==> src/rtl/mem_port_arbiter.sv <==
// Shares one unified instruction/data memory port between the core (c_*) and a second master (d_*).
// Latency: request seen in IDLE -> m_req next cycle; m_ack at cycle k -> x_ready at k+1 (min 2 cycles).
// Backpressure: one transaction in flight; requesters hold x_req until their x_ready pulse, then drop it.
//
// Ports
//   clk, reset          rising-edge clock, asynchronous active-low reset
//   c_req/c_we/c_addr/c_wdata -> c_ready/c_rdata   core master
//   d_req/d_we/d_addr/d_wdata -> d_ready/d_rdata   debug/DMA master
//   m_req/m_we/m_addr/m_wdata <- m_ack/m_rdata      memory side
//   grant                one-hot owner {d,c}, 00 while idle
//   err                  pulses with x_ready when the watchdog ended the transaction
module mem_port_arbiter #(
  parameter int AW      = 32,
  parameter int DW      = 32,
  parameter int TIMEOUT = 16
) (
  input  logic          clk,
  input  logic          reset,

  input  logic          c_req,
  input  logic          c_we,
  input  logic [AW-1:0] c_addr,
  input  logic [DW-1:0] c_wdata,
  output logic          c_ready,
  output logic [DW-1:0] c_rdata,

  input  logic          d_req,
  input  logic          d_we,
  input  logic [AW-1:0] d_addr,
  input  logic [DW-1:0] d_wdata,
  output logic          d_ready,
  output logic [DW-1:0] d_rdata,

  output logic          m_req,
  output logic          m_we,
  output logic [AW-1:0] m_addr,
  output logic [DW-1:0] m_wdata,
  input  logic          m_ack,
  input  logic [DW-1:0] m_rdata,

  output logic [1:0]    grant,
  output logic          err
);

  // Watchdog counter sized to hold TIMEOUT; a disabled watchdog still keeps a 1-bit counter.
  localparam int CW = (TIMEOUT > 0) ? $clog2(TIMEOUT + 1) : 1;
  localparam bit WD_EN = (TIMEOUT > 0);
  localparam logic [CW-1:0] CNT_LAST = WD_EN ? CW'(TIMEOUT - 1) : '0;

  localparam logic [1:0] ST_IDLE = 2'd0;
  localparam logic [1:0] ST_BUSY = 2'd1;
  localparam logic [1:0] ST_RESP = 2'd2;

  logic [1:0]    state_q, state_d;
  logic          last_d_q;          // 1 = the debug master won the previous arbitration
  logic [1:0]    grant_q;
  logic          we_q;
  logic [AW-1:0] addr_q;
  logic [DW-1:0] wdata_q;
  logic [CW-1:0] cnt_q;
  logic          err_q;
  logic [DW-1:0] c_rdata_q;
  logic [DW-1:0] d_rdata_q;

  // Arbitration: a lone requester wins; on a tie the master that did not win last time wins.
  logic any_req;
  logic pick_d;
  assign any_req = c_req | d_req;
  assign pick_d  = d_req & (~c_req | ~last_d_q);

  // Watchdog fires on the last permitted BUSY cycle, but only when no ack arrives with it.
  logic wd_fire;
  logic cnt_sat;
  assign wd_fire = WD_EN && (cnt_q == CNT_LAST) && !m_ack;
  assign cnt_sat = &cnt_q;

  // Writes return zero data; reads return the memory data sampled with the ack.
  logic [DW-1:0] rsp_data;
  assign rsp_data = we_q ? '0 : m_rdata;

  logic busy_done;
  assign busy_done = (state_q == ST_BUSY) && (m_ack || wd_fire);

  // Next-state logic
  always_comb begin
    state_d = state_q;
    case (state_q)
      ST_IDLE: if (any_req)   state_d = ST_BUSY;
      ST_BUSY: if (busy_done) state_d = ST_RESP;
      ST_RESP:                state_d = ST_IDLE;
      default:                state_d = ST_IDLE;
    endcase
  end

  always_ff @(posedge clk or negedge reset) begin
    if (!reset) begin
      state_q <= ST_IDLE;
    end else begin
      state_q <= state_d;
    end
  end

  // Winner capture: owner, command and the fairness pointer are latched only when leaving IDLE,
  // so requester inputs have no effect for the rest of the transaction.
  always_ff @(posedge clk or negedge reset) begin
    if (!reset) begin
      last_d_q <= 1'b1;  // pretend the debug master won last, so the first tie goes to the core
      grant_q  <= 2'b00;
      we_q     <= 1'b0;
      addr_q   <= '0;
      wdata_q  <= '0;
    end else begin
      case (state_q)
        ST_IDLE: begin
          if (any_req) begin
            last_d_q <= pick_d;
            grant_q  <= pick_d ? 2'b10 : 2'b01;
            we_q     <= pick_d ? d_we    : c_we;
            addr_q   <= pick_d ? d_addr  : c_addr;
            wdata_q  <= pick_d ? d_wdata : c_wdata;
          end
        end
        ST_RESP: grant_q <= 2'b00;
        default: ;
      endcase
    end
  end

  // Watchdog counter: counts BUSY cycles, saturating, and is cleared outside BUSY.
  always_ff @(posedge clk or negedge reset) begin
    if (!reset) begin
      cnt_q <= '0;
    end else if (state_q == ST_BUSY) begin
      if (!cnt_sat) cnt_q <= cnt_q + CW'(1);
    end else begin
      cnt_q <= '0;
    end
  end

  // Completion status and per-master read data. The read-data registers hold their value
  // between transactions; they are only meaningful while the matching ready is high.
  always_ff @(posedge clk or negedge reset) begin
    if (!reset) begin
      err_q     <= 1'b0;
      c_rdata_q <= '0;
      d_rdata_q <= '0;
    end else if (busy_done) begin
      // An ack in the watchdog's last cycle still counts as a normal completion.
      err_q <= !m_ack;
      if (grant_q[0]) c_rdata_q <= m_ack ? rsp_data : '0;
      if (grant_q[1]) d_rdata_q <= m_ack ? rsp_data : '0;
    end else if (state_q == ST_IDLE) begin
      err_q <= 1'b0;
    end
  end

  // m_req comes straight from state so it drops the moment reset is asserted.
  assign m_req   = (state_q == ST_BUSY);
  assign m_we    = we_q;
  assign m_addr  = addr_q;
  assign m_wdata = wdata_q;

  assign grant   = grant_q;
  assign c_ready = (state_q == ST_RESP) && grant_q[0];
  assign d_ready = (state_q == ST_RESP) && grant_q[1];
  assign err     = (state_q == ST_RESP) && err_q;
  assign c_rdata = c_rdata_q;
  assign d_rdata = d_rdata_q;

endmodule

==> config.mk <==
export PLATFORM = ihp-sg13g2
export DESIGN_NAME = mem_port_arbiter
export DESIGN_NICKNAME = d
export VERILOG_FILES = /design/src/rtl/mem_port_arbiter.sv
export SDC_FILE = /design/constraint.sdc
export NUM_CORES = 1
export LEC_CHECK = 0
export BUFFER_PORTS_ARGS = -buffer_cell sg13g2_buf_4
export CORE_MARGIN = 30
export CORE_UTILIZATION = 35
export DETAILED_ROUTE_END_ITERATION = 10
export SLEW_MARGIN = 20
export SYNTH_ARGS = -nofsm -noshare
export SYNTH_HDL_FRONTEND = slang
export SYNTH_SLANG_ARGS = --single-unit
==> constraint.sdc <==
create_clock -name clk -period 1.51 [get_ports clk]
set_clock_uncertainty 0.15 [all_clocks]
set_input_delay 0.302 -clock clk [delete_from_list [all_inputs] [get_ports clk]]
set_output_delay 0.302 -clock clk [all_outputs]
set_load 0.005 [all_outputs]
**Word level (Yosys, flattened, before mapping)**

Cells that the tools add are included.

- Output and inout port bits: 135
- Input port bits: 167
- Flip-flop bits (word level): 140
- Logic and storage cells: 53

- Bitwise logic cells: 5
- Reductions and logical operators: 16
- Equal/unequal tests: 6
- Mux-type cells: 15
- Add/subtract/negate cells: 1

Operators with widths:

| kind | count |
|---|---|
| 32-bit two-way mux | 4 |
| 5-bit two-way mux | 2 |
| 2-bit AND reduction | 5 |
| 2-bit two-way mux | 4 |
| 2-bit case mux with 2 select lines | 2 |
| 5-bit by 1-bit adder with 5-bit output, second input constant | 1 |
| 5-bit by 4-bit equality test with 1-bit output, second input constant | 1 |
| 1-bit logical AND | 5 |
| 5-bit AND reduction | 1 |
| 2-bit != test, second input constant | 2 |
| 2-bit nonzero test | 2 |
| 1-bit two-way mux | 3 |
| 2-bit by 1-bit equality test with 1-bit output, second input constant | 1 |
| 2-bit equality test, second input constant | 1 |
| 2-bit logical NOT | 1 |
| 2-bit by 1-bit != test with 1-bit output, second input constant | 1 |
| 1-bit NOT | 2 |
| 1-bit OR | 2 |
| 1-bit bitwise AND | 1 |
| 1-bit logical NOT | 1 |
| 1-bit logical OR | 1 |

**Logic depth before layout (Yosys ltp)**

Gate-level depths: netlist of the first run.

- Depth in word-level cells: 6
- Gate-level depth with buffers: 7
- Mapped depth without buffers: 4

**Worst setup path after synthesis of the first run**

OpenSTA, ideal clock, no wires.

- Path kind: input -> register
- From: input d_req
- To: register addr_q[10] (netlist: m_addr[10])
- Buffers on the path: 3
- Library setup time: 122 ps
- Arrival: 860 ps
- Required time: 1238 ps
- Stages on the path: 6
- Slack: 378 ps
- Cells stage by stage: buf_2 > nand2_2 > buf_4 > buf_1 > nand4_1 > nand3_1

- Word-level cells in the longest chain between the ends: 2
- Elaborated cells between the ends (all ways): 4
- Classes of those cells: mux (1); bitwise (2); reduce/logical (1)

RTL lines:

| what | RTL line | RTL |
|---|---|---|
| from (decl) | 27 | `input logic d_req,` |
| 1-bit bitwise AND or 1-bit OR (tied branches) | 69, 68 |  |
| 32-bit two-way mux or 2-bit AND reduction (tied branches) | -- |  |
| to (signal assigned) | 119 | `addr_q <= pick_d ? d_addr : c_addr;` |
| to (decl) | 58 | `logic [AW-1:0] addr_q;` |

Several ways; a longest one is shown, not always the timed one.
A chain may end at the register's enable or synchronous reset.

**Worst setup path in the final report of the first run**

- From: register state_q[1]
- To: output err

- Word-level cells in the longest chain between the ends: 2

RTL lines:

| what | RTL line | RTL |
|---|---|---|
| from (decl) | 54 | `logic [1:0] state_q, state_d;` |
| from (signal assigned) | 99 | `state_q <= state_d;` |
| 2-bit equality test | 166 | `assign err = (state_q == ST_RESP) && err_q;` |
| 1-bit logical AND | 166 |  |
| to (decl) | 42 | `output logic err` |

No other way between the ends.

==> results by group, run 1 <==
Route
  – Post-Route WL: 47500 µm
  – Drt wl/cell: 33.88 µm
  – Routed via count: 8510
  – Drt pass-1 iters: 5
  – Initial DRC Count: 631
  – Antenna Nets Post-Route: 0
  – Post-route DRC: 0
  – Routed vias/inst: 6.070

Synth
  – Mux cell area share after synthesis: 8.430%
  – Compound-Gate Fraction of Synth Area: 9.484%
  – Cells after Synth: 830
  – Yosys warnings: 1
  – Unique masters post-synth: 22
  – Sequential element share of the synthesized area: 49.79%
  – Main combinational cell family by area after synthesis: simple AND/OR/NAND/NOR gates
  – Yosys reg bits: 140
  – Syn_nets: 997
  – Netlist Area Pre-Place: 13770 µm²
  – XOR/XNOR Fraction of Synth Area: 0%
  – Synth Area per Inst: 16.60 µm²
  – Post-synthesis simple-gate area fraction: 22.79%

Pwr
  – Clock share of power: 23.4%
  – Gate power share: 35.3%
  – P_int: 14.20 mW
  – Worst VDD drop: 0.02713 V
  – Sequential power share: 41.3%
  – Pwr dens: 866.4 nW/µm²
  – Leakage: 1267 nW
  – Net switching power figure: 5.220 mW
  – Switching share of power: 26.88%

Place
  – DP HPWL: 36420 µm
  – Placer Congestion: 0.6249
  – Port Buf Inserts: 301
  – Placed inst area: 18810 µm²
  – Dpl cells: 1218

Finish
  – Area growth, synth to finish: 62.72%
  – Post-Layout Cell Count: 1402
  – Commonest non-fill, non-tap cell in the layout: buf_4
  – Commonest cells after routing, fill and taps aside: buf_4, dfrbpq_1, o21ai_1, buf_1, nand4_1
  – Final nets: 1559
  – Ratio of cells with drive above 1 in the final layout: 29.17%
  – Ant. Diodes: 0
  – Post-route cell area: 22420 µm²

STA
  – Setup violators final: 2
  – Max-fanout violation count: 1
  – Fin crit share: 101.3%
  – Hold Fails Final Rpt: 0
  – Final WS setup: -0.01936 ns
  – Fin. max-slew vios: 0
  – Actual slew at the worst max-slew pin: 0.6277 ns
  – Min Tclk post-route: 1.529 ns
  – Max-Slew Margin vs Limit: 74.97%
  – RSZ-0062 raised after global routing: yes
  – F_max: 0.6539 GHz

Run status
  – Outcome: finished, violations left
  – Failing checks: fanout limit, setup timing

Floorplan
  – CORE AREA: 38870 µm²
  – Tap Count: 0
  – Die ar.: 66760 µm²
  – Starting density of the core: 35.44%
  – Die Wd: 258.4 µm
  – I/O pin cnt: 302
  – Row count: 52
  – Die height: 258.4 µm

GRT
  – GRT Overall Usage: 9.352%
  – Initial antenna violation count: 0
  – First-pass GRT wire length: 69110 µm
  – Number of global-route vias before repair: 8862
  – Grt ovf: 0
  – Largest net degree at the start of global routing: 17

Clock network
  – Worst-path clk slew: 0.03 ns
  – TritonCTS buffer count: 49
  – CTS tree: built
  – Clock Root Buffer: buf_8
  – CTS max path bufs: 3
  – Worst-Skew Late Latency: 0.36 ns
  – CTS Sinks: 140
  – CTS H-tree depth: 5

Worst setup path
  – Crit Path Max Fanout: 4
  – CP Class: reg -> out
  – Crit. End Element: output port
  – CP startpoint kind: flip-flop
  – Worst EP arrival: 1.08 ns
  – Required time worst endpoint: 1.06 ns

Job
  – Max-cap viol count: 0

Min path
  – Tightest Hold Check Type: in -> reg
Yosys cell counts:
cell | number | area (µm²)
or2_1 | 2 | 18.14
a21oi_1 | 8 | 72.58
and2_1 | 5 | 45.36
nand3b_1 | 34 | 431.8
and3_1 | 1 | 12.70
o21ai_1 | 136 | 1234
inv_1 | 70 | 381.0
buf_4 | 11 | 159.7
nand2_2 | 1 | 10.89
buf_1 | 42 | 304.8
buf_2 | 33 | 299.4
dfrbpq_1 | 140 | 6858
nor3_1 | 1 | 9.072
nor2_2 | 1 | 10.89
buf_8 | 7 | 165.1
mux2_1 | 64 | 1161
nor2_1 | 4 | 29.03
nand2b_1 | 4 | 36.29
nand2_1 | 65 | 471.7
nand3_1 | 67 | 607.8
nor2b_1 | 2 | 18.14
nand4_1 | 132 | 1437
through the flow:
| step | hold slack (ns) | power (mW) | util, % | setup slack, ns | TNS [ns] |
|---|---|---|---|---|---|
| final | 0.01910 | 19.42 | 57.66 | -0.01936 | -0.02777 |
| after global routing | 0.001062 | 20.42 | 57.66 | -0.09119 | -0.4305 |
| after CTS | 0.0001205 | 19.45 | 57.58 | -0.03512 | -0.05741 |
| after detailed placement | 0.1568 | 14.62 | 48.40 | 0.01164 | 0 |
| after global placement | 0.1459 | 14.51 | 48.38 | 0.05045 | 0 |
| after floorplan | 0.1252 | 10.96 | - | 0.3776 | 0 |
worst max-delay path, stage by stage (launching register included):
cell      delay (ns)
dfrbpq_2        0.19
buf_8           0.08
buf_8           0.06
nor2b_2         0.15
and2_2          0.16
buf_8           0.08
path summary, 6_finish.rpt:
| check | slack (ns) | start | end | cells past startpoint |
|---|---|---|---|---|
| min in group asynchronous | 0.10 | reset | grant[0] | 2 |
| min reg2reg | 0.16 | c_rdata[10] | c_rdata[10] | 2 |
| max | -0.02 | state_q[1] | err | 5 |
| min | 0.02 | d_addr[27] | m_addr[27] | 3 |
| max in group asynchronous | 0.72 | reset | d_rdata[3] | 3 |
| max reg2reg | 0.06 | state_q[0] | m_wdata[10] | 7 |
repair_timing:
action / in CTS / in global routing
hold endpoints to repair: 62 / 0
resized for setup: 11 / 3
pin swaps: 3 / 1
hold buffers: 117 / 0
endpoints found under the setup margin: 4 / 44
setup buffers: 4 / 2
power by group through the flow:
| stage | combinational (mW) | sequential, mW | clock [mW] |
|---|---|---|---|
| after CTS | 6.84 | 8.03 | 4.57 |
| after global placement | 6.49 | 8.02 | 0 |
| after global routing | 7.48 | 8.17 | 4.76 |
| after floorplan | 3.14 | 7.82 | 0 |
| after detailed placement | 6.58 | 8.04 | 0 |
| final | 6.86 | 8.02 | 4.54 |
flip-flops by register name, summed over array words and instances (netlist names):
| name | count |
|---|---|
| err_q | 1 |
| c_rdata | 32 |
| m_we | 1 |
| state_q | 2 |
| m_wdata | 32 |
| last_d_q | 1 |
| grant | 2 |
| d_rdata | 32 |
| m_addr | 32 |
| cnt_q | 5 |
per-layer routing:
metal,track usage [%],routed length (µm),part of all wire (%),vias to the layer above
Metal1,-,-,-,4208
Metal3,16.38,23660,50,308
Metal5,0,5,0.011,-
Metal2,21.08,21760,46,3990
Metal4,0.4099,2076,4.4,4
kinds of logic after synthesis:
logic type	count (synthesis)
mux	64
flops	140
compound gates	144
buf+inv	163
simple gates	319
layout make-up:
class,count,area [µm²]
clock buffer,49,1504
sequential,140,6860
fill,1974,16460
inverter,70,382.8
multi-input combinational,527,5614
timing repair buffer,604,7989
clock inverter,12,65.32
Power figures use the tool's default switching activity.
==> run 2: changes to the inputs <==
Settings changed: BUFFER_PORTS_ARGS -buffer_cell sg13g2_buf_4 to default, DONT_BUFFER_PORTS from default to 1.
==> run 2 against run 1 <==
The flow finishes with violations (hold timing, fanout limit). Sequential power grew 6.4%. Wire length grew 3.8%. Total power shrank 7.8%. Clock-buffer cell count is the same. Fmax is 3.9% higher. Setup slack gained 0.058 ns. Sequential cell count did not move. Highest routed layer unchanged. Clock power increased by 1%.
==> results by group, run 2 (synthesis results as in run 1) <==
GRT
  – Largest net degree at the start of global routing: 70 (was 17)
  – GRT Overall Usage: 8.970% (was 9.352%)
  – First-pass GRT wire length: 65920 µm (was 69110 µm)
  – Number of global-route vias before repair: 7727 (was 8862)
  – Initial antenna violation count: 0 (unchanged)
  – Grt ovf: 0 (unchanged)

Finish
  – Area growth, synth to finish: 38.43% (was 62.72%)
  – Filler cell count: 2032 (was 1974)
  – Utilization after layout: 49.06% (was 57.66%)
  – Commonest cells after routing, fill and taps aside: dlygate4sd3_1, dfrbpq_1, o21ai_1, nand4_1, buf_1 (was buf_4, dfrbpq_1, o21ai_1, buf_1, nand4_1)
  – Multi-input gate area: 5623 µm² (was 5614 µm²)
  – Final nets: 1305 (was 1559)
  – Ratio of cells with drive above 1 in the final layout: 9.146% (was 29.17%)
  – Reg area: 6864 µm² (was 6860 µm²)
  – Commonest non-fill, non-tap cell in the layout: dlygate4sd3_1 (was buf_4)

STA
  – Max-Slew Margin vs Limit: 79.46% (was 74.97%)
  – Hold slack: -0.05062 ns (was 0.01910 ns)
  – RSZ-0062 raised after global routing: yes (unchanged)
  – Fin. max-slew vios: 0 (unchanged)
  – Fin crit share: 97.47% (was 101.3%)
  – Min Tclk post-route: 1.472 ns (was 1.529 ns)
  – Max-fanout violation count: 4 (was 1)
  – Setup Total Neg Slack: 0 ns (was -0.02777 ns)
  – Setup violators final: 0 (was 2)
  – Hold Fails Final Rpt: 25 (was 0)
  – Actual slew at the worst max-slew pin: 0.5150 ns (was 0.6277 ns)
  – F_max: 0.6795 GHz (was 0.6539 GHz)

Worst setup path
  – Largest stage delay on the critical path: 0.37 ns (was 0.19 ns)
  – Crit. End Element: flip-flop (was output port)
  – CP Class: reg -> reg (was reg -> out)
  – Worst EP arrival: 1.57 ns (was 1.08 ns)
  – Flop2flop setup slack: 0.04 ns (was 0.06 ns)
  – Required time worst endpoint: 1.61 ns (was 1.06 ns)
  – Reg2reg end: m_addr[29] (was m_wdata[10])
  – Critical register-to-register path startpoint: last_d_q (was state_q[0])
  – Crit Path Max Fanout: 7 (was 4)
  – CP Cell Sequence: nand2b_2, buf_4, buf_1, nand4_1, nand3_1, dlygate4sd3_1 (was buf_8, buf_8, nor2b_2, and2_2, buf_8)
  – CP startpoint kind: flip-flop (unchanged)
  – R2R depth: 6 (was 7)
  – Slowest stage cell, crit path: dlygate4sd3_1 (was dfrbpq_2)

Floorplan
  – Row count: 52 (unchanged)
  – CORE AREA: 38870 µm² (unchanged)
  – Starting density of the core: 35.44% (unchanged)
  – Tap Count: 0 (unchanged)
  – Die height: 258.4 µm (unchanged)
  – Die ar.: 66760 µm² (unchanged)
  – Die Wd: 258.4 µm (unchanged)
  – I/O pin cnt: 302 (unchanged)

Clock network
  – CTS tree: built (unchanged)
  – Clock Root Buffer: buf_8 (unchanged)
  – Worst-path clk slew: 0.03 ns (about the same)
  – TritonCTS buffer count: 49 (unchanged)
  – CTS H-tree depth: 5 (unchanged)
  – CTS max path bufs: 3 (unchanged)
  – Worst-Skew Late Latency: 0.37 ns (was 0.36 ns)
  – CTS Sinks: 140 (unchanged)

Route
  – Wl on Metal2: 21830 µm (was 21760 µm)
  – Routed vias/inst: 7.233 (was 6.070)
  – Routed via count: 8311 (was 8510)
  – Routed wl Metal4: 4251 µm (was 2076 µm)
  – Antenna Nets Post-Route: 0 (unchanged)
  – Initial DRC Count: 958 (was 631)
  – Drt pass-1 iters: 5 (unchanged)
  – Post-route DRC: 0 (unchanged)
  – Post-Route WL: 49310 µm (was 47500 µm)
  – Drt wl/cell: 42.92 µm (was 33.88 µm)
  – DR WL Metal3: 23010 µm (was 23660 µm)

Place
  – Placer Congestion: 0.6417 (was 0.6249)
  – DP HPWL: 30490 µm (was 36420 µm)
  – Port Buf Inserts: 0 (was 301)

Min path
  – Tightest Hold Check Type: in -> reg (unchanged)
  – Hold Startpoint: d_req (was d_addr[27])
  – Hold depth: 2 (was 3)
  – WHS Endpoint: m_wdata[21] (was m_addr[27])

Job
  – Max-cap viol count: 0 (unchanged)

Run status
  – Outcome: finished, violations left (unchanged)
  – Failing checks: hold timing, fanout limit (was fanout limit, setup timing)

Pwr
  – Leakage: 1438 nW (was 1267 nW)
  – Worst VDD drop: 0.01897 V (was 0.02713 V)
  – Pwr dens: 939.1 nW/µm² (was 866.4 nW/µm²)
[run 2: critical path, delay by kind of cell, from the launching register on]
kind	cells	cell delay, ns
buf+inv	3	0.64
flops	1	0.22
simple gates	3	0.36
[run 2: how the worst max path moves through the flow]
stage,slack (ns),cells after the start,start,endpoint
after floorplan,0.38,6,d_req,m_addr[10]
after global placement,0.20,5,cnt_q[2],c_rdata[11]
after detailed placement,0.19,5,c_req,m_wdata[30]
after CTS,0.01,6,last_d_q,m_addr[29]
after global routing,-0.02,3,state_q[1],err
final,0.04,6,last_d_q,m_addr[29]
[run 2: final cells by class]
cell class | instances | area share (%)
antenna | 1 | 0.02854
clock buffer | 49 | 7.888
clock inverter | 12 | 0.3425
inverter | 70 | 1.998
multi-input combinational | 527 | 29.49
sequential | 140 | 35.99
timing repair buffer | 350 | 24.26
[run 2: repair_timing]
item / 4_1_cts / 5_1_grt
pin swaps: 0 / 4
hold buffers: 187 / 17
hold endpoints to repair: 142 / 85
setup buffers: 0 / 6
resized for setup: 3 / 23
endpoints found under the setup margin: 3 / 45
[run 2: power by group]
part / switching [mW] / internal [mW] / total, mW
registers: 1.31 / 7.22 / 8.53
clock network: 1.43 / 3.16 / 4.60
logic: 2.41 / 2.37 / 4.79
[run 2: layer usage]
| metal | up-vias | part of all wire (%) | track usage [%] |
|---|---|---|---|
| Metal1 | 3712 | - | - |
| Metal2 | 3950 | 44 | 20.58 |
| Metal3 | 600 | 47 | 14.98 |
| Metal4 | 49 | 8.6 | 0.9565 |
| Metal5 | - | 0.45 | 0 |
[run 2: stage by stage]
stage | instances | total power, mW | area (µm²) | setup slack, ns
after floorplan | 830 | 10.96 | 13770 | 0.3776
after global placement | 863 | 12.31 | 13920 | 0.1994
after detailed placement | 863 | 12.40 | 13920 | 0.1944
after CTS | 1111 | 17.51 | 18550 | 0.01330
after global routing | 1148 | 18.68 | 19060 | -0.02433
final | 1149 | 17.91 | 19070 | 0.03824
==> run 3: changes to the inputs <==
Settings changed: CORE_ASPECT_RATIO from default to 2.
==> run 3 against run 2 <==
The flow still finishes with violations (hold timing, fanout limit). Critical path depth up 1. First-iteration DRC count down 42%. Die area up 2.2%. Sequential power about the same. Critical endpoint is now m_addr[17].
==> results by group, run 3 (synthesis results as in run 1) <==
Floorplan
  – I/O pin cnt: 302 (unchanged)
  – Tap Count: 0 (unchanged)
  – Die Wd: 200.3 µm (was 258.4 µm)
  – Row count: 74 (was 52)
  – CORE AREA: 39070 µm² (was 38870 µm²)
  – Die ar.: 68210 µm² (was 66760 µm²)
  – Starting density of the core: 35.26% (was 35.44%)
  – Die height: 340.6 µm (was 258.4 µm)

Clock network
  – CTS tree: built (unchanged)
  – Buffer count from post-CTS setup fixing: 0 (unchanged)
  – Worst-Skew Late Latency: 0.28 ns (was 0.37 ns)
  – Clock Root Buffer: buf_16 (was buf_8)
  – Worst-path clk slew: 0.02 ns (was 0.03 ns)
  – CTS H-tree depth: 5 (unchanged)
  – CTS max path bufs: 3 (unchanged)
  – CTS Sinks: 140 (unchanged)
  – TritonCTS buffer count: 49 (unchanged)

GRT
  – GRT Overall Usage: 7.942% (was 8.970%)
  – First-pass GRT wire length: 58850 µm (was 65920 µm)
  – Grt ovf: 0 (unchanged)
  – Initial antenna violation count: 0 (unchanged)
  – Largest net degree at the start of global routing: 141 (was 70)
  – Number of global-route vias before repair: 7064 (was 7727)

Pwr
  – Pwr Total: 19.11 mW (was 17.91 mW)
  – Leakage: 1511 nW (was 1438 nW)
  – Worst VDD drop: 0.01356 V (was 0.01897 V)
  – Pwr dens: 1090 nW/µm² (was 939.1 nW/µm²)

STA
  – Fin crit share: 92.95% (was 97.47%)
  – RSZ-0062 raised after global routing: no (was yes)
  – Final WS setup: 0.1065 ns (was 0.03824 ns)
  – Min Tclk post-route: 1.404 ns (was 1.472 ns)
  – Setup Total Neg Slack: 0 ns (unchanged)
  – Setup violators final: 0 (unchanged)
  – Hold slack: -0.01510 ns (was -0.05062 ns)
  – Max-fanout violation count: 1 (was 4)
  – F_max: 0.7125 GHz (was 0.6795 GHz)
  – Hold Fails Final Rpt: 4 (was 25)
  – Fin. max-slew vios: 0 (unchanged)
  – Max-Slew Margin vs Limit: 88.40% (was 79.46%)
  – Actual slew at the worst max-slew pin: 0.2910 ns (was 0.5150 ns)

Run status
  – Failing checks: hold timing, fanout limit (unchanged)
  – Outcome: finished, violations left (unchanged)

Place
  – Port Buf Inserts: 0 (unchanged)
  – Placer Congestion: 0.6306 (was 0.6417)
  – Worst slack at placement: 0.1172 ns (was 0.1944 ns)
  – DP HPWL: 31810 µm (was 30490 µm)
  – Placed inst area: 13930 µm² (was 13920 µm²)
  – Dpl cells: 859 (was 863)

Finish
  – Filler cell count: 2194 (was 2032)
  – Area growth, synth to finish: 27.31% (was 38.43%)
  – Final nets: 1158 (was 1305)
  – Ratio of cells with drive above 1 in the final layout: 8.492% (was 9.146%)
  – Ant. Diodes: 0 (was 1)
  – Utilization after layout: 44.88% (was 49.06%)
  – Post-route cell area: 17540 µm² (was 19070 µm²)
  – Commonest cells after routing, fill and taps aside: dfrbpq_1, o21ai_1, nand4_1, buf_1, inv_1 (was dlygate4sd3_1, dfrbpq_1, o21ai_1, nand4_1, buf_1)
  – Post-Layout Cell Count: 1001 (was 1149)
  – Commonest non-fill, non-tap cell in the layout: dfrbpq_1 (was dlygate4sd3_1)

Route
  – Post-route DRC: 0 (unchanged)
  – Antenna Nets Post-Route: 0 (unchanged)
  – Post-Route WL: 41950 µm (was 49310 µm)
  – Routed vias/inst: 7.155 (was 7.233)
  – Drt wl/cell: 41.91 µm (was 42.92 µm)
  – Drt pass-1 iters: 4 (was 5)
  – Routed via count: 7162 (was 8311)
  – Initial DRC Count: 551 (was 958)

Worst setup path
  – Required time worst endpoint: 1.51 ns (was 1.61 ns)
  – R2R depth: 7 (was 6)
  – Reg2reg end: m_addr[17] (was m_addr[29])
  – Critical register-to-register path startpoint: state_q[1] (was last_d_q)
  – Crit Path Max Fanout: 8 (was 7)
  – Worst EP arrival: 1.40 ns (was 1.57 ns)
  – CP Class: reg -> reg (unchanged)
  – CP startpoint kind: flip-flop (unchanged)
  – Flop2flop setup slack: 0.11 ns (was 0.04 ns)
  – Crit. End Element: flip-flop (unchanged)

Min path
  – Tightest Hold Check Type: in -> async (was in -> reg)

Job
  – Max-cap viol count: 0 (unchanged)
-- run 3: cell types whose count changed in the layout (fill, tap and decap cells not counted), moves of 3 or more --
cell	before	now
buf_1	102	88
buf_16	17	49
buf_2	32	23
buf_4	6	3
buf_8	40	8
dfrbpq_1	137	140
dfrbpq_2	3	0
dlygate4sd3_1	202	81
-- run 3: where the power goes --
| part | internal [mW] | switching (mW) |
|---|---|---|
| clock network | 4.72 | 1.64 |
| registers | 7.22 | 1.31 |
| logic | 2.06 | 2.16 |
| total | 14.0 | 5.11 |
-- run 3: per-layer routing --
layer	global-route usage (%)	vias to the layer above	wire length, µm
Metal1	-	3405	-
Metal2	16.40	3371	17210
Metal3	15.12	366	22760
Metal4	0.1594	20	1738
Metal5	0.09894	-	238
-- run 3: worst max path at each step --
stage                   to  cells past startpoint        from
2_1_floorplan   m_addr[10]                      6       d_req
3_3_place_gp   m_wdata[13]                      5       c_req
3_5_place_dp     m_addr[8]                      5       d_req
4_1_cts              m_req                      3  state_q[0]
5_1_grt         m_addr[17]                      7  state_q[1]
6_report        m_addr[17]                      7  state_q[1]
-- run 3: critical path: stages (launching register included) --
cell	delay, ns
dfrbpq_1	0.20
buf_1	0.12
nor2_1	0.11
buf_8	0.12
buf_1	0.17
buf_1	0.15
nand4_1	0.18
nand3_1	0.08
-- run 3: final cells by class --
class	instances	area (µm²)	area share, %
Inverter	70	381.0	2.173
Clock inverter	12	65.32	0.3725
Sequential cell	140	6858	39.11
Timing Repair Buffer	203	2402	13.70
Multi-Input combinational cell	527	5607	31.97
Clock buffer	49	2223	12.67
-- run 3: repair_timing --
item                                   4_1_cts  5_1_grt
gates resized for setup                      0        0
endpoints found under the hold margin       55        1
hold buffers                                80        1
